--- config.mk ---
export PLATFORM = ihp-sg13g2
export DESIGN_NAME = audio_separate
export DESIGN_NICKNAME = d
export VERILOG_FILES = /design/src/rtl/audio_separate.sv
export SDC_FILE = /design/constraint.sdc
export NUM_CORES = 1
export LEC_CHECK = 0
export BUFFER_PORTS_ARGS = -buffer_cell sg13g2_buf_4
export CAP_MARGIN = 40
export CELL_PAD_IN_SITES_DETAIL_PLACEMENT = 2
export CELL_PAD_IN_SITES_GLOBAL_PLACEMENT = 2
export CORE_MARGIN = 20
export CORE_UTILIZATION = 40
export CTS_CLUSTER_SIZE = 6
export DETAILED_ROUTE_END_ITERATION = 10
export PLACE_DENSITY = 0.8
export SYNTH_ARGS = -nofsm -noshare
export SYNTH_HDL_FRONTEND = slang
export SYNTH_SLANG_ARGS = --single-unit
--- constraint.sdc ---
create_clock -name clk_in -period 6.2 [get_ports clk_in]
set_input_delay 0.62 -clock clk_in [delete_from_list [all_inputs] [get_ports clk_in]]
set_output_delay 0.62 -clock clk_in [all_outputs]
set_load 0.005 [all_outputs]
--- src/rtl/audio_separate.sv ---
// Receive-side splitter: composite baseband -> channel 1 (boxcar low-pass) and
// channel 2 (high-pass, rectify, integrate-and-dump envelope, DC removal).
module audio_separate #(
  parameter int DATA_WIDTH = 12,
  parameter int LPF_LOG2   = 4,
  parameter int ENV_LOG2   = 5,
  parameter int DC_SHIFT   = 4
) (
  input  logic                         clk_in,
  input  logic                         RST,
  input  logic signed [DATA_WIDTH-1:0] Demod_SIG,
  input  logic                         SIG_valid,
  output logic signed [DATA_WIDTH-1:0] Audio_CH1,
  output logic                         CH1_valid,
  output logic signed [DATA_WIDTH-1:0] Audio_CH2,
  output logic                         CH2_valid,
  output logic        [DATA_WIDTH-1:0] Env_level
);

  localparam int N  = 1 << LPF_LOG2;
  localparam int SW = DATA_WIDTH + LPF_LOG2;   // running sum
  localparam int HW = DATA_WIDTH + 1;          // high-pass sample
  localparam int AW = DATA_WIDTH + ENV_LOG2;   // envelope accumulator
  localparam int DW = DATA_WIDTH + 2;          // envelope minus DC
  localparam logic [LPF_LOG2-1:0]  HALF     = LPF_LOG2'(N / 2);
  localparam logic [DATA_WIDTH-1:0] RECT_MAX = {1'b0, {(DATA_WIDTH-1){1'b1}}};
  localparam logic signed [DW-1:0] SAT_HI   = DW'(2 ** (DATA_WIDTH - 1) - 1);
  localparam logic signed [DW-1:0] SAT_LO   = ~SAT_HI;

  // Stage A state
  logic signed [DATA_WIDTH-1:0] dly_buf [N];
  logic        [LPF_LOG2-1:0]   wr_ptr;
  logic signed [SW-1:0]         sum;
  logic signed [DATA_WIDTH-1:0] x_d;
  logic                         a_valid;
  // Stage B/C/D state
  logic signed [HW-1:0]         hp;
  logic        [AW-1:0]         acc;
  logic        [ENV_LOG2-1:0]   cnt;
  logic        [DATA_WIDTH-1:0] env;
  logic                         c_dump;
  logic signed [HW-1:0]         dc;

  logic signed [DATA_WIDTH-1:0] lp;
  logic        [HW-1:0]         abs_hp;
  logic        [DATA_WIDTH-1:0] rect;
  logic        [AW-1:0]         acc_sum;
  logic signed [DW-1:0]         env_diff;
  logic signed [DATA_WIDTH-1:0] ch2_sat;

  // NOTE: always_comb assigns every output on every path, so no latch is inferred.
  always_comb begin
    lp       = DATA_WIDTH'(sum >>> LPF_LOG2);
    abs_hp   = hp[HW-1] ? HW'(-hp) : HW'(hp);
    rect     = (abs_hp > HW'(RECT_MAX)) ? RECT_MAX : abs_hp[DATA_WIDTH-1:0];
    acc_sum  = acc + AW'(rect);
    env_diff = $signed({2'b00, env}) - DW'(dc);
    ch2_sat  = DATA_WIDTH'(env_diff);
    if (env_diff > SAT_HI)      ch2_sat = SAT_HI[DATA_WIDTH-1:0];
    else if (env_diff < SAT_LO) ch2_sat = SAT_LO[DATA_WIDTH-1:0];
  end

  // NOTE: the delay buffer is reset element by element because an unfilled
  // buffer must read as zero; this forces it into flops rather than RAM.
  always_ff @(posedge clk_in or posedge RST) begin
    if (RST) begin
      for (int i = 0; i < N; i++) dly_buf[i] <= '0;
      wr_ptr  <= '0;
      sum     <= '0;
      x_d     <= '0;
      a_valid <= 1'b0;
    end else begin
      a_valid <= SIG_valid;
      if (SIG_valid) begin
        dly_buf[wr_ptr] <= Demod_SIG;
        wr_ptr          <= wr_ptr + 1'b1;
        sum             <= sum + SW'(Demod_SIG) - SW'(dly_buf[wr_ptr]);
        x_d             <= dly_buf[wr_ptr + HALF];
      end
    end
  end

  always_ff @(posedge clk_in or posedge RST) begin
    if (RST) begin
      Audio_CH1 <= '0;
      CH1_valid <= 1'b0;
      hp        <= '0;
    end else begin
      CH1_valid <= a_valid;
      if (a_valid) begin
        Audio_CH1 <= lp;
        hp        <= HW'(x_d) - HW'(lp);
      end
    end
  end

  // Integrate-and-dump: the window's last sample is folded into the dump value.
  always_ff @(posedge clk_in or posedge RST) begin
    if (RST) begin
      acc    <= '0;
      cnt    <= '0;
      env    <= '0;
      c_dump <= 1'b0;
    end else begin
      c_dump <= CH1_valid && (cnt == '1);
      if (CH1_valid) begin
        cnt <= cnt + 1'b1;
        if (cnt == '1) begin
          env <= DATA_WIDTH'(acc_sum >> ENV_LOG2);
          acc <= '0;
        end else begin
          acc <= acc_sum;
        end
      end
    end
  end

  always_ff @(posedge clk_in or posedge RST) begin
    if (RST) begin
      Env_level <= '0;
      Audio_CH2 <= '0;
      CH2_valid <= 1'b0;
      dc        <= '0;
    end else begin
      CH2_valid <= c_dump;
      if (c_dump) begin
        Env_level <= env;
        Audio_CH2 <= ch2_sat;
        dc        <= dc + HW'(env_diff >>> DC_SHIFT);
      end
    end
  end

endmodule

--- ihp-sg13g2_excerpts/config.mk ---
# From ihp-sg13g2/config.mk (excerpt)
# A value set with ?= is a default, which the design's own settings replace.
export DONT_USE_CELLS += \
sg13g2_lgcp_1 \
sg13g2_sighold \
sg13g2_slgcp_1 \
sg13g2_dfrbp_2
export MIN_ROUTING_LAYER    ?= Metal2
export MAX_ROUTING_LAYER    ?= Metal5
--- ihp-sg13g2_excerpts/tech.lef ---
# From ihp-sg13g2/lef/sg13g2_tech.lef (excerpt)
LAYER Metal2
  TYPE ROUTING ;
  DIRECTION VERTICAL ;
  PITCH 0.48 ;
  WIDTH 0.20 ;
END Metal2
LAYER Metal3
  TYPE ROUTING ;
  DIRECTION HORIZONTAL ;
  PITCH 0.42 ;
  WIDTH 0.20 ;
END Metal3
LAYER Metal4
  TYPE ROUTING ;
  DIRECTION VERTICAL ;
  PITCH 0.48 ;
  WIDTH 0.20 ;
END Metal4
LAYER Metal5
  TYPE ROUTING ;
  DIRECTION HORIZONTAL ;
  PITCH 0.42 ;
  WIDTH 0.20 ;
END Metal5
# From ihp-sg13g2/lef/sg13g2_stdcell.lef (excerpt)
SITE CoreSite
  CLASS CORE ;
  SIZE 0.48 BY 3.78 ;
END CoreSite
--- ihp-sg13g2_excerpts/setRC.tcl ---
# From ihp-sg13g2/setRC.tcl (excerpt)
# Resistance in kohm and capacitance in pF, per um of wire. Final timing uses extracted values instead.
set_layer_rc -layer Metal2 -resistance 2.53519E-03 -capacitance 1.69121E-04
set_layer_rc -layer Metal3 -resistance 1.54329E-03 -capacitance 1.82832E-04
set_layer_rc -layer Metal4 -resistance 6.31424E-04 -capacitance 1.66454E-04
set_layer_rc -layer Metal5 -resistance 6.84051E-04 -capacitance 8.57431E-05
set_wire_rc -signal -resistance 2.07259E-03 -capacitance 1.73072E-04
set_wire_rc -clock -resistance 2.48603E-03 -capacitance 1.44812E-04
--- ihp-sg13g2_excerpts/cells.lib ---
/* An excerpt, not the whole library; the values are those that the flow read. It holds, for a
   selection of cell families, the type with the most instances after synthesis of run 1. Some cells
   of the worst setup path after synthesis of run 1 are included. Some of that path's arcs have
   their delay table, with only the index points near the path's slews and loads. Where several
   tables fit an arc's edges, the slowest sets its delay; tables that set no delay on this path are
   left out. Other cells, attributes and tables are omitted. */
/* ihp-sg13g2/lib/sg13g2_stdcell_typ_1p20V_25C.lib */
library (sg13g2_stdcell_typ_1p20V_25C) {
  delay_model : table_lookup;
  capacitive_load_unit (1,pf);
  leakage_power_unit : "1pW";
  time_unit : "1ns";
  voltage_unit : "1V";
  nom_temperature : 25;
  nom_voltage : 1.2;
  operating_conditions (sg13g2_stdcell_typ_1p20V_25C) {
    process : 1;
    temperature : 25;
    voltage : 1.2;
  }
  lu_table_template (TIMING_DELAY_7x7ds1) {
    variable_1 : input_net_transition;
    variable_2 : total_output_net_capacitance;
  }
  cell (sg13g2_a21o_2) {
    area : 14.5152;
    pin (X) {
      direction : "output";
      function : "((A1*A2)+B1)";
      timing () {
        related_pin : "A2";
        timing_sense : positive_unate;
        timing_type : combinational;
        when : "!B1";
        cell_fall (TIMING_DELAY_7x7ds1) {
          index_1 ("0.0186, 0.0966");
          index_2 ("0.001, 0.0468, 0.078");
          values ( \
            "0.125686, 0.20309, 0.240472", \
            "0.157745, 0.235208, 0.272843" \
          );
        }
      }
    }
    pin (A1) {
      direction : "input";
      capacitance : 0.00289873;
      rise_capacitance : 0.00286464;
      fall_capacitance : 0.00293283;
    }
    pin (A2) {
      direction : "input";
      capacitance : 0.00289238;
      rise_capacitance : 0.00291945;
      fall_capacitance : 0.00286531;
    }
    pin (B1) {
      direction : "input";
      capacitance : 0.00274853;
      rise_capacitance : 0.00279527;
      fall_capacitance : 0.00270179;
    }
  }
  cell (sg13g2_buf_1) {
    area : 7.2576;
    cell_leakage_power : 110.317;
    pin (X) {
      direction : "output";
      function : "A";
    }
    pin (A) {
      direction : "input";
      capacitance : 0.00226339;
      rise_capacitance : 0.00229273;
      fall_capacitance : 0.00223405;
    }
  }
  cell (sg13g2_dfrbpq_1) {
    area : 48.9888;
    cell_leakage_power : 510.516;
    pin (Q) {
      direction : "output";
      function : "IQ";
    }
    pin (CLK) {
      direction : "input";
      capacitance : 0.00276968;
      rise_capacitance : 0.00296935;
      fall_capacitance : 0.00253673;
    }
    pin (D) {
      direction : "input";
      capacitance : 0.00141962;
      rise_capacitance : 0.00140953;
      fall_capacitance : 0.00142972;
    }
    pin (RESET_B) {
      direction : "input";
      capacitance : 0.00508666;
      rise_capacitance : 0.00509659;
      fall_capacitance : 0.00507838;
    }
    ff (IQ,IQN) {
      clear : "RESET_B'";
      clocked_on : "CLK";
      next_state : "D";
    }
  }
  cell (sg13g2_mux2_1) {
    area : 18.144;
    cell_leakage_power : 246.339;
    pin (X) {
      direction : "output";
      function : "(!S*A0)+(S*A1)";
    }
    pin (A0) {
      direction : "input";
      capacitance : 0.00278055;
      rise_capacitance : 0.00282301;
      fall_capacitance : 0.00273808;
    }
    pin (A1) {
      direction : "input";
      capacitance : 0.00288461;
      rise_capacitance : 0.0029269;
      fall_capacitance : 0.00284232;
    }
    pin (S) {
      direction : "input";
      capacitance : 0.00505031;
      rise_capacitance : 0.00509659;
      fall_capacitance : 0.00500403;
    }
  }
  cell (sg13g2_nand2b_2) {
    area : 14.5152;
    pin (Y) {
      direction : "output";
      function : "!(!A_N*B)";
      timing () {
        related_pin : "A_N";
        timing_sense : positive_unate;
        timing_type : combinational;
        cell_fall (TIMING_DELAY_7x7ds1) {
          index_1 ("0.0186, 0.0966");
          index_2 ("0.001, 0.0468");
          values ( \
            "0.0842136, 0.188233", \
            "0.122387, 0.226631" \
          );
        }
      }
    }
    pin (A_N) {
      direction : "input";
      capacitance : 0.00219968;
      rise_capacitance : 0.00223209;
      fall_capacitance : 0.00216728;
    }
    pin (B) {
      direction : "input";
      capacitance : 0.00561566;
      rise_capacitance : 0.00570838;
      fall_capacitance : 0.00552294;
    }
  }
  cell (sg13g2_nor4_2) {
    area : 21.7728;
    pin (Y) {
      direction : "output";
      function : "!(A+B+C+D)";
      timing () {
        related_pin : "A";
        timing_sense : negative_unate;
        timing_type : combinational;
        cell_rise (TIMING_DELAY_7x7ds1) {
          index_1 ("0.0186, 0.0966");
          index_2 ("0.001, 0.0468");
          values ( \
            "0.111204, 0.386114", \
            "0.13666, 0.41212" \
          );
        }
      }
    }
    pin (A) {
      direction : "input";
      capacitance : 0.00575888;
      rise_capacitance : 0.00569235;
      fall_capacitance : 0.0058254;
    }
    pin (B) {
      direction : "input";
      capacitance : 0.00571716;
      rise_capacitance : 0.00569981;
      fall_capacitance : 0.0057345;
    }
    pin (C) {
      direction : "input";
      capacitance : 0.00567206;
      rise_capacitance : 0.00570015;
      fall_capacitance : 0.00564397;
    }
    pin (D) {
      direction : "input";
      capacitance : 0.00553397;
      rise_capacitance : 0.00571868;
      fall_capacitance : 0.00534926;
    }
  }
  cell (sg13g2_or4_1) {
    area : 14.5152;
    pin (X) {
      direction : "output";
      function : "(A+B+C+D)";
      timing () {
        related_pin : "B";
        timing_sense : positive_unate;
        timing_type : combinational;
        cell_fall (TIMING_DELAY_7x7ds1) {
          index_1 ("0.0186, 0.0966");
          index_2 ("0.001, 0.0234");
          values ( \
            "0.181325, 0.268258", \
            "0.207851, 0.294941" \
          );
        }
      }
    }
    pin (A) {
      direction : "input";
      capacitance : 0.00258785;
      rise_capacitance : 0.00260102;
      fall_capacitance : 0.00257468;
    }
    pin (B) {
      direction : "input";
      capacitance : 0.00249715;
      rise_capacitance : 0.00253225;
      fall_capacitance : 0.00246206;
    }
    pin (C) {
      direction : "input";
      capacitance : 0.00246439;
      rise_capacitance : 0.00251537;
      fall_capacitance : 0.00241342;
    }
    pin (D) {
      direction : "input";
      capacitance : 0.00238229;
      rise_capacitance : 0.00248657;
      fall_capacitance : 0.00227801;
    }
  }
}
Use of the excerpt's cells after synthesis of run 1
instances and area
  cell type                      number  area of all instances (um2)
  dfrbpq_1                       324     15872.4
  mux2_1                         291     5279.9
  buf_1                          168     1219.3
  nor4_2                         7       152.4
  or4_1                          5       72.6
  nand2b_2                       2       29.0
  a21o_2                         1       14.5
  types not in the excerpt (33)  1057    11370.1
  all cells                      1855    34010.2

Worst setup path after synthesis of run 1, arc by arc
Ideal clock, no wire load.

start of the path
  kind = flip-flop to flip-flop
  clock arrival at the launching flip-flop = 0.0000 ns

arcs
  cell type  timing arc  transitions   input slew (ns)  load (pF)  cell delay (ns)
  dfrbpq_1   CLK -> Q    rise -> fall  0.0000           0.0084     0.1635
  buf_8      A -> X      fall -> fall  0.0358           0.0278     0.0807
  nor2b_2    B_N -> Y    fall -> fall  0.0265           0.0114     0.0874
  a21o_2     A2 -> X     fall -> fall  0.0356           0.0086     0.1456
  a221oi_1   B2 -> Y     fall -> rise  0.0391           0.0039     0.1405
  buf_4      A -> X      rise -> rise  0.1185           0.0146     0.1323
  and2_2     B -> X      rise -> rise  0.0363           0.0087     0.1071
  buf_8      A -> X      rise -> rise  0.0371           0.0209     0.0726
  a21oi_1    A2 -> Y     rise -> fall  0.0248           0.0058     0.0665
  nor4_2     A -> Y      fall -> rise  0.0554           0.0146     0.2052
  a221oi_1   A2 -> Y     rise -> fall  0.1841           0.0058     0.1393
  a221oi_1   B1 -> Y     fall -> rise  0.1088           0.0027     0.1404
  buf_2      A -> X      rise -> rise  0.1054           0.0124     0.1141
  nor3_1     B -> Y      rise -> fall  0.0405           0.0082     0.0528
  or4_1      B -> X      fall -> fall  0.0494           0.0036     0.2017
  buf_4      A -> X      fall -> fall  0.0439           0.0129     0.0829
  o21ai_1    A1 -> Y     fall -> rise  0.0259           0.0113     0.1420
  a21oi_2    A1 -> Y     rise -> fall  0.1475           0.0132     0.1080
  nand2b_2   A_N -> Y    fall -> fall  0.0776           0.0059     0.1242
  a221oi_1   B1 -> Y     fall -> rise  0.0348           0.0052     0.1389
  xor2_1     B -> X      rise -> rise  0.1360           0.0014     0.1194

at the end point
  arrival time = 2.5650 ns
  data required time = 6.0746 ns
  setup slack = 3.5096 ns

==> results.md, run 1 <==
- Status: finished, final reports clean
- Row cnt: 76
- Critical Path Sink Type: flip-flop
- Top-area cell type share of the netlist area: 46.7%
- Multi-input gate area: 15900 um^2
- CTS Root Cell: buf_16
- Cells after synthesis: 1855
- First-pass GRT wire length: 115000 um
- Number of setup buffers added after CTS: 0
- Clock Skew: between 0.009 and 0.01 ns
- Worst slew pin tran: 0.807 ns
- Height of the die: 332 um
- Die width: 332 um
- Initial Utilization: 40.6%
- Unique masters post-synth: 40
- Post-synthesis sequential area ratio: 46.7%
- Final Hold Violating Endpoints: 0
- Largest net degree at the start of global routing: 9
- Yosys top cell by area: dfrbpq_1
- Power Density: 308 nW/um^2
- Top cells by area, synth: dfrbpq_1 47%, mux2_1 16%, xnor2_1 4.0%, mux4_1 3.7%, buf_1 3.6%
- Pwr Total: about 11000 uW
- Fmax: 234 MHz
- GRT Util Overall: under 10%
- I/O pin total: 53
- Worst Setup Start Kind: flip-flop
- CTS H-tree depth: 3
- Num CTS Buffers: 63
- Req. time, crit path: 6.36 ns
- Ys Warns: 1
- CTS-repair resized insts: 0
- CP Class: flip-flop to flip-flop
- Sink Count: 324
- HPWL Detailed: 54100 um
- Routed via count: 13858
- Starting DRT DRC Count: around 630
- Area of the core: between 80000 and 90000 um^2
- Vias in the first global route: 15059
- DRC viols: 0
- Final nets: between 1500 and 2000
- CTS tree: done
- Synth Area per Inst: about 18 um^2
- Ant diodes: 0
- Mapped cell area: 34000 um^2
- Port Buffers: 52
- Post-DRT Antenna Nets: 0
- Die area: 110000 um^2
- Filler cell count: 5100
- Post-Syn Nets: 1870
- Clock slew at reported path FFs: 0.02 ns
- RSZ-0062 raised after global routing: false
- Hold slack final: 0.306 ns
- Area Growth Syn to Fin: 8.91%
- Max-fanout violation count: 0
- CTS Buffer Depth: 3
- Total length of routed wires: 73900 um
- Drt first pass iters: 5
- Fin crit period: 4.28 ns
- Final Setup Violations: 0
- Setup TNS: 0 ns
- Commonest non-fill, non-tap cell in the layout: dfrbpq_1
- Initial antenna violation count: 0
- GPL Wtd Cong: ~0.47
- Hold WC Path Type: flip-flop to flip-flop
- Area occupied by registers: about 16000 um^2
- LEAKAGE: ~3.1 uW
- Grt ovf: 0
- Commonest non-fill, non-tap cells in the layout: 324 x dfrbpq_1, 291 x mux2_1, 171 x buf_1, 134 x nor2_1, 133 x o21ai_1
- Max Cap Viol: 0
- Max-slew violation count: 0
- Max_slew headroom: slightly below 70%
- Share of cells above drive strength 1: around 7.2%
- Max VDD drop: about 8000 uV
- Tapcells: 0
- Latest clock arrival within the worst-skew pair: 0.29 ns
- Utilization after layout: between 40 and 50%
- Hold-fix buffers at CTS: 0
- Synthesis-stage register bit count: 324
- Via/cell ratio: 7.20
- Critical Path AT: 4.44 ns
- Drt wl/cell: about 38 um
- Crit share post-route: 69.0%
- CP max FO: 8
## worst max-delay path, stage by stage, from the launching register on
cell	delay, ns
dfrbpq_1	0.30
buf_1	0.27
buf_1	0.24
buf_1	0.24
buf_1	0.24
mux2_1	0.22
nor2_1	0.07
a21oi_1	0.07
and3_1	0.13
nor4_1	0.54
a221oi_1	0.21
o21ai_1	0.08
nand4_1	0.26
and4_1	0.19
nor3_1	0.40
nand2_1	0.14
a21oi_1	0.13
nor2b_1	0.17
o21ai_1	0.12
xnor2_1	0.12
## per-stage QoR
step | cells | area, um^2 | worst slack [ns]
5_1_grt | 1924 | 37000 | 1.69
6_report | 1924 | 37000 | 1.92
3_5_place_dp | 1859 | 34100 | 2.05
3_3_place_gp | 1859 | 34100 | 2.36
2_1_floorplan | 1855 | 34000 | 2.62
4_1_cts | 1924 | 37000 | 1.95
## registers in the layout, indices dropped and copies added (netlist names)
signal	count
Audio_CH1	12
Audio_CH2	12
CH1_valid	1
CH2_valid	1
Env_level	12
a_valid	1
acc	17
c_dump	1
cnt	5
dc	13
dly_buf	192
env	12
hp	13
sum	16
wr_ptr	4
x_d	12
## kinds of logic after synthesis
family,after synthesis,share of synthesized area (%)
AOI/OAI and AO/OA,301,8.99
DFF,324,46.7
xor gates and xnor gates,127,5.42
buffers and inverters,282,6.65
and+or+nand+nor,497,13.1
muxes,324,19.2
## cell usage after synthesis (all sizes together)
master and number:
xnor2 94, mux4 33, and3 6, xor2 33, or4 5, nand3b 8
inv 63, and2 25, nor2 135, a21o 27, a221oi 31, dfrbpq 324
o21ai 133, nor2b 28, nor4 22, nor3 48, buf 219, mux2 291
nand4 7, nand2b 40, a21oi 90, or3 15, a22oi 20, nand2 93
nand3 33, and4 9, or2 23
## final timing paths
kind                                 to  startpoint  cells past startpoint  slack (ns)
setup / recovery                sum[12]   wr_ptr[1]                     19        1.92
hold / removal                   cnt[2]      cnt[2]                      1        0.31
setup reg to reg                sum[12]   wr_ptr[1]                     19        1.92
hold reg to reg                  cnt[2]      cnt[2]                      1        0.31
max in group asynchronous  dly_buf[112]         RST                      9        3.89
min in group asynchronous  Audio_CH2[2]         RST                      2        0.60
## cell type report
class	count	area share [%]
multi-input combinational	1249	42.9
timing repair buffer	223	5.39
inverter	63	0.936
sequential	324	42.9
clock buffer	65	7.96
## power breakdown
| group | internal [uW] | switching, uW | total [uW] |
|---|---|---|---|
| logic | 2130 | 2440 | 4570 |
| registers | 4100 | 486 | 4590 |
| clock network | 1520 | 711 | 2230 |
## per-layer routing
layer / track usage [%] / vias to the layer above / wire (um)
Metal3: 13.2 / 207 / 31200
Metal2: 22.7 / 6813 / 41400
Metal1: - / 6838 / -
Metal5: 0 / - / 0
Metal4: 0.0691 / 0 / 1310
Note: power is estimated with default switching activity, not from simulation.
==> run 2, diff against run 1 <==
==> constraint.sdc (replaced) <==
create_clock -name clk_in -period 3.9 [get_ports clk_in]
set_input_delay 0.39 -clock clk_in [delete_from_list [all_inputs] [get_ports clk_in]]
set_output_delay 0.39 -clock clk_in [all_outputs]
set_load 0.005 [all_outputs]
==> results.md, run 2 (synthesized netlist as in run 1, its figures left out) <==
- Status: finished, final reports clean
- DP Area: 34200 um^2
- Drt first pass iters: 4
- Critical Path Sink Type: flip-flop
- Height of the die: 332 um
- Share of cells above drive strength 1: 7.43%
- Via/cell ratio: 7.08
- Grt ovf: 0
- CTS-repair resized insts: 0
- I/O pin total: 53
- Metal4 Wirelength: 817 um
- Worst Setup Start Kind: flip-flop
- CTS Buffer Depth: 3
- Placed cells: 1872
- CP max FO: 8
- LEAKAGE: 3.14 uW
- CTS Root Cell: buf_16
- Final nets: 1952
- Pwr Total: approximately 18000 uW
- First-pass GRT wire length: 113000 um
- Starting DRT DRC Count: ~650
- Area of the core: 83700 um^2
- Row cnt: 76
- Max Cap Viol: 0
- Vias in the first global route: between 10000 and 15000
- Commonest non-fill, non-tap cells in the layout: 324 x dfrbpq_1, 291 x mux2_1, 179 x buf_1, 134 x nor2_1, 133 x o21ai_1
- Power Density: a little under 500 nW/um^2
- GRT Util Overall: roughly 8.6%
- Fin crit period: 3.51 ns
- Biggest registers after layout: dly_buf (192), acc (17), sum (16)
- Metal3 WL: 31200 um
- Hold-fix buffers at CTS: 0
- Initial Utilization: 40.6%
- Total length of routed wires: 73500 um
- Fmax: between 200 and 300 MHz
- Routed via count: 13714
- Place WS: 0.376 ns
- DRC viols: 0
- Worst setup margin: 0.387 ns
- Drt wl/cell: roughly 38 um
- Crit share post-route: 90.1%
- Final Hold Violating Endpoints: 0
- CTS H-tree depth: 3
- Latest clock arrival within the worst-skew pair: 0.29 ns
- Tapcells: 0
- CP Class: flip-flop to flip-flop
- Final Setup Violations: 0
- Setup TNS: 0 ns
- Sink Count: ~320
- Top reg by flops: dly_buf
- Clock slew at reported path FFs: 0.02 ns
- Max reg flops: 192
- CTS tree: done
- Critical Path AT: 3.67 ns
- Hold WC Path Type: primary input to flip-flop
- Post-DRT Antenna Nets: 0
- Max_slew headroom: between 60 and 70%
- Post-route cell area: around 37000 um^2
- Die area: 110000 um^2
- Metal2 wire length: 41400 um
- Max-fanout violation count: 0
- Max VDD drop: 8850 uV
- Commonest non-fill, non-tap cell in the layout: dfrbpq_1
- GPL Wtd Cong: between 0.4 and 0.5
- Port Buffers: 52
- Non-Filler Instances: 1937
- Number of setup buffers added after CTS: 0
- Worst slew pin tran: ~0.95 ns
- Die width: 332 um
- Largest net degree at the start of global routing: 9
- Num CTS Buffers: 63
- Req. time, crit path: around 4.1 ns
- Initial antenna violation count: 0
- Ant diodes: 0
- Area Growth Syn to Fin: 9.21%
- Max-slew violation count: 0
- Clock Skew: 0.00861 ns
- RSZ-0062 raised after global routing: false
- HPWL Detailed: around 54000 um
-- run 2: cell count changes in the layout (fill, tap and decap cells not counted), sizes merged --
cell,delta
buf,+13
-- run 2: report_power, final --
part           internal (uW)  total [uW]  switching [uW]
Sequential              6520        7290             774
Clock                   2420        3560            1140
Combinational           3400        7280            3880
Total                  12300       18100            5790
-- run 2: final timing paths --
path                                 from     endpoint  slack [ns]  cells after the start
worst max-delay path            wr_ptr[1]      sum[15]        0.39                     15
worst min-delay path            SIG_valid      a_valid        0.24                      1
worst max register to register  wr_ptr[1]      sum[15]        0.39                     15
worst min register to register     cnt[2]       cnt[2]        0.30                      1
max in group asynchronous             RST  dly_buf[73]        2.29                      6
min in group asynchronous             RST  dly_buf[58]        0.57                      3
-- run 2: critical path, cell delays in order, from the launching register on --
cell	delay, ns
dfrbpq_1	0.30
buf_1	0.25
buf_1	0.43
mux4_1	0.37
mux2_1	0.17
mux2_1	0.17
xnor2_1	0.20
nor2_1	0.07
nor4_1	0.32
and4_1	0.27
nor3_1	0.14
a21o_1	0.14
a221oi_1	0.20
nand3_1	0.12
a21oi_1	0.11
xnor2_1	0.10
-- run 2: per-stage QoR --
| step | hold slack [ns] | util (%) |
|---|---|---|
| finish | 0.242 | 44.4 |
| global route | 0.204 | 44.4 |
| CTS | 0.204 | 44.4 |
| detailed placement | 0.290 | 40.9 |
| global placement | 0.281 | 40.9 |
| floorplan | 0.191 | - |
-- run 2: per-layer routing --
layer	global-route usage (%)	share of wire, %
Metal4	0	1.1
Metal2	22.2	56
Metal3	13.2	42
Metal5	0	0.067
-- run 2: cell type report --
class	count	area, um^2
Inverter	63	347
Multi-Input combinational cell	1249	15900
Clock buffer	65	2950
Fill cell	5081	46600
Timing Repair Buffer	236	2100
Sequential cell	324	15900
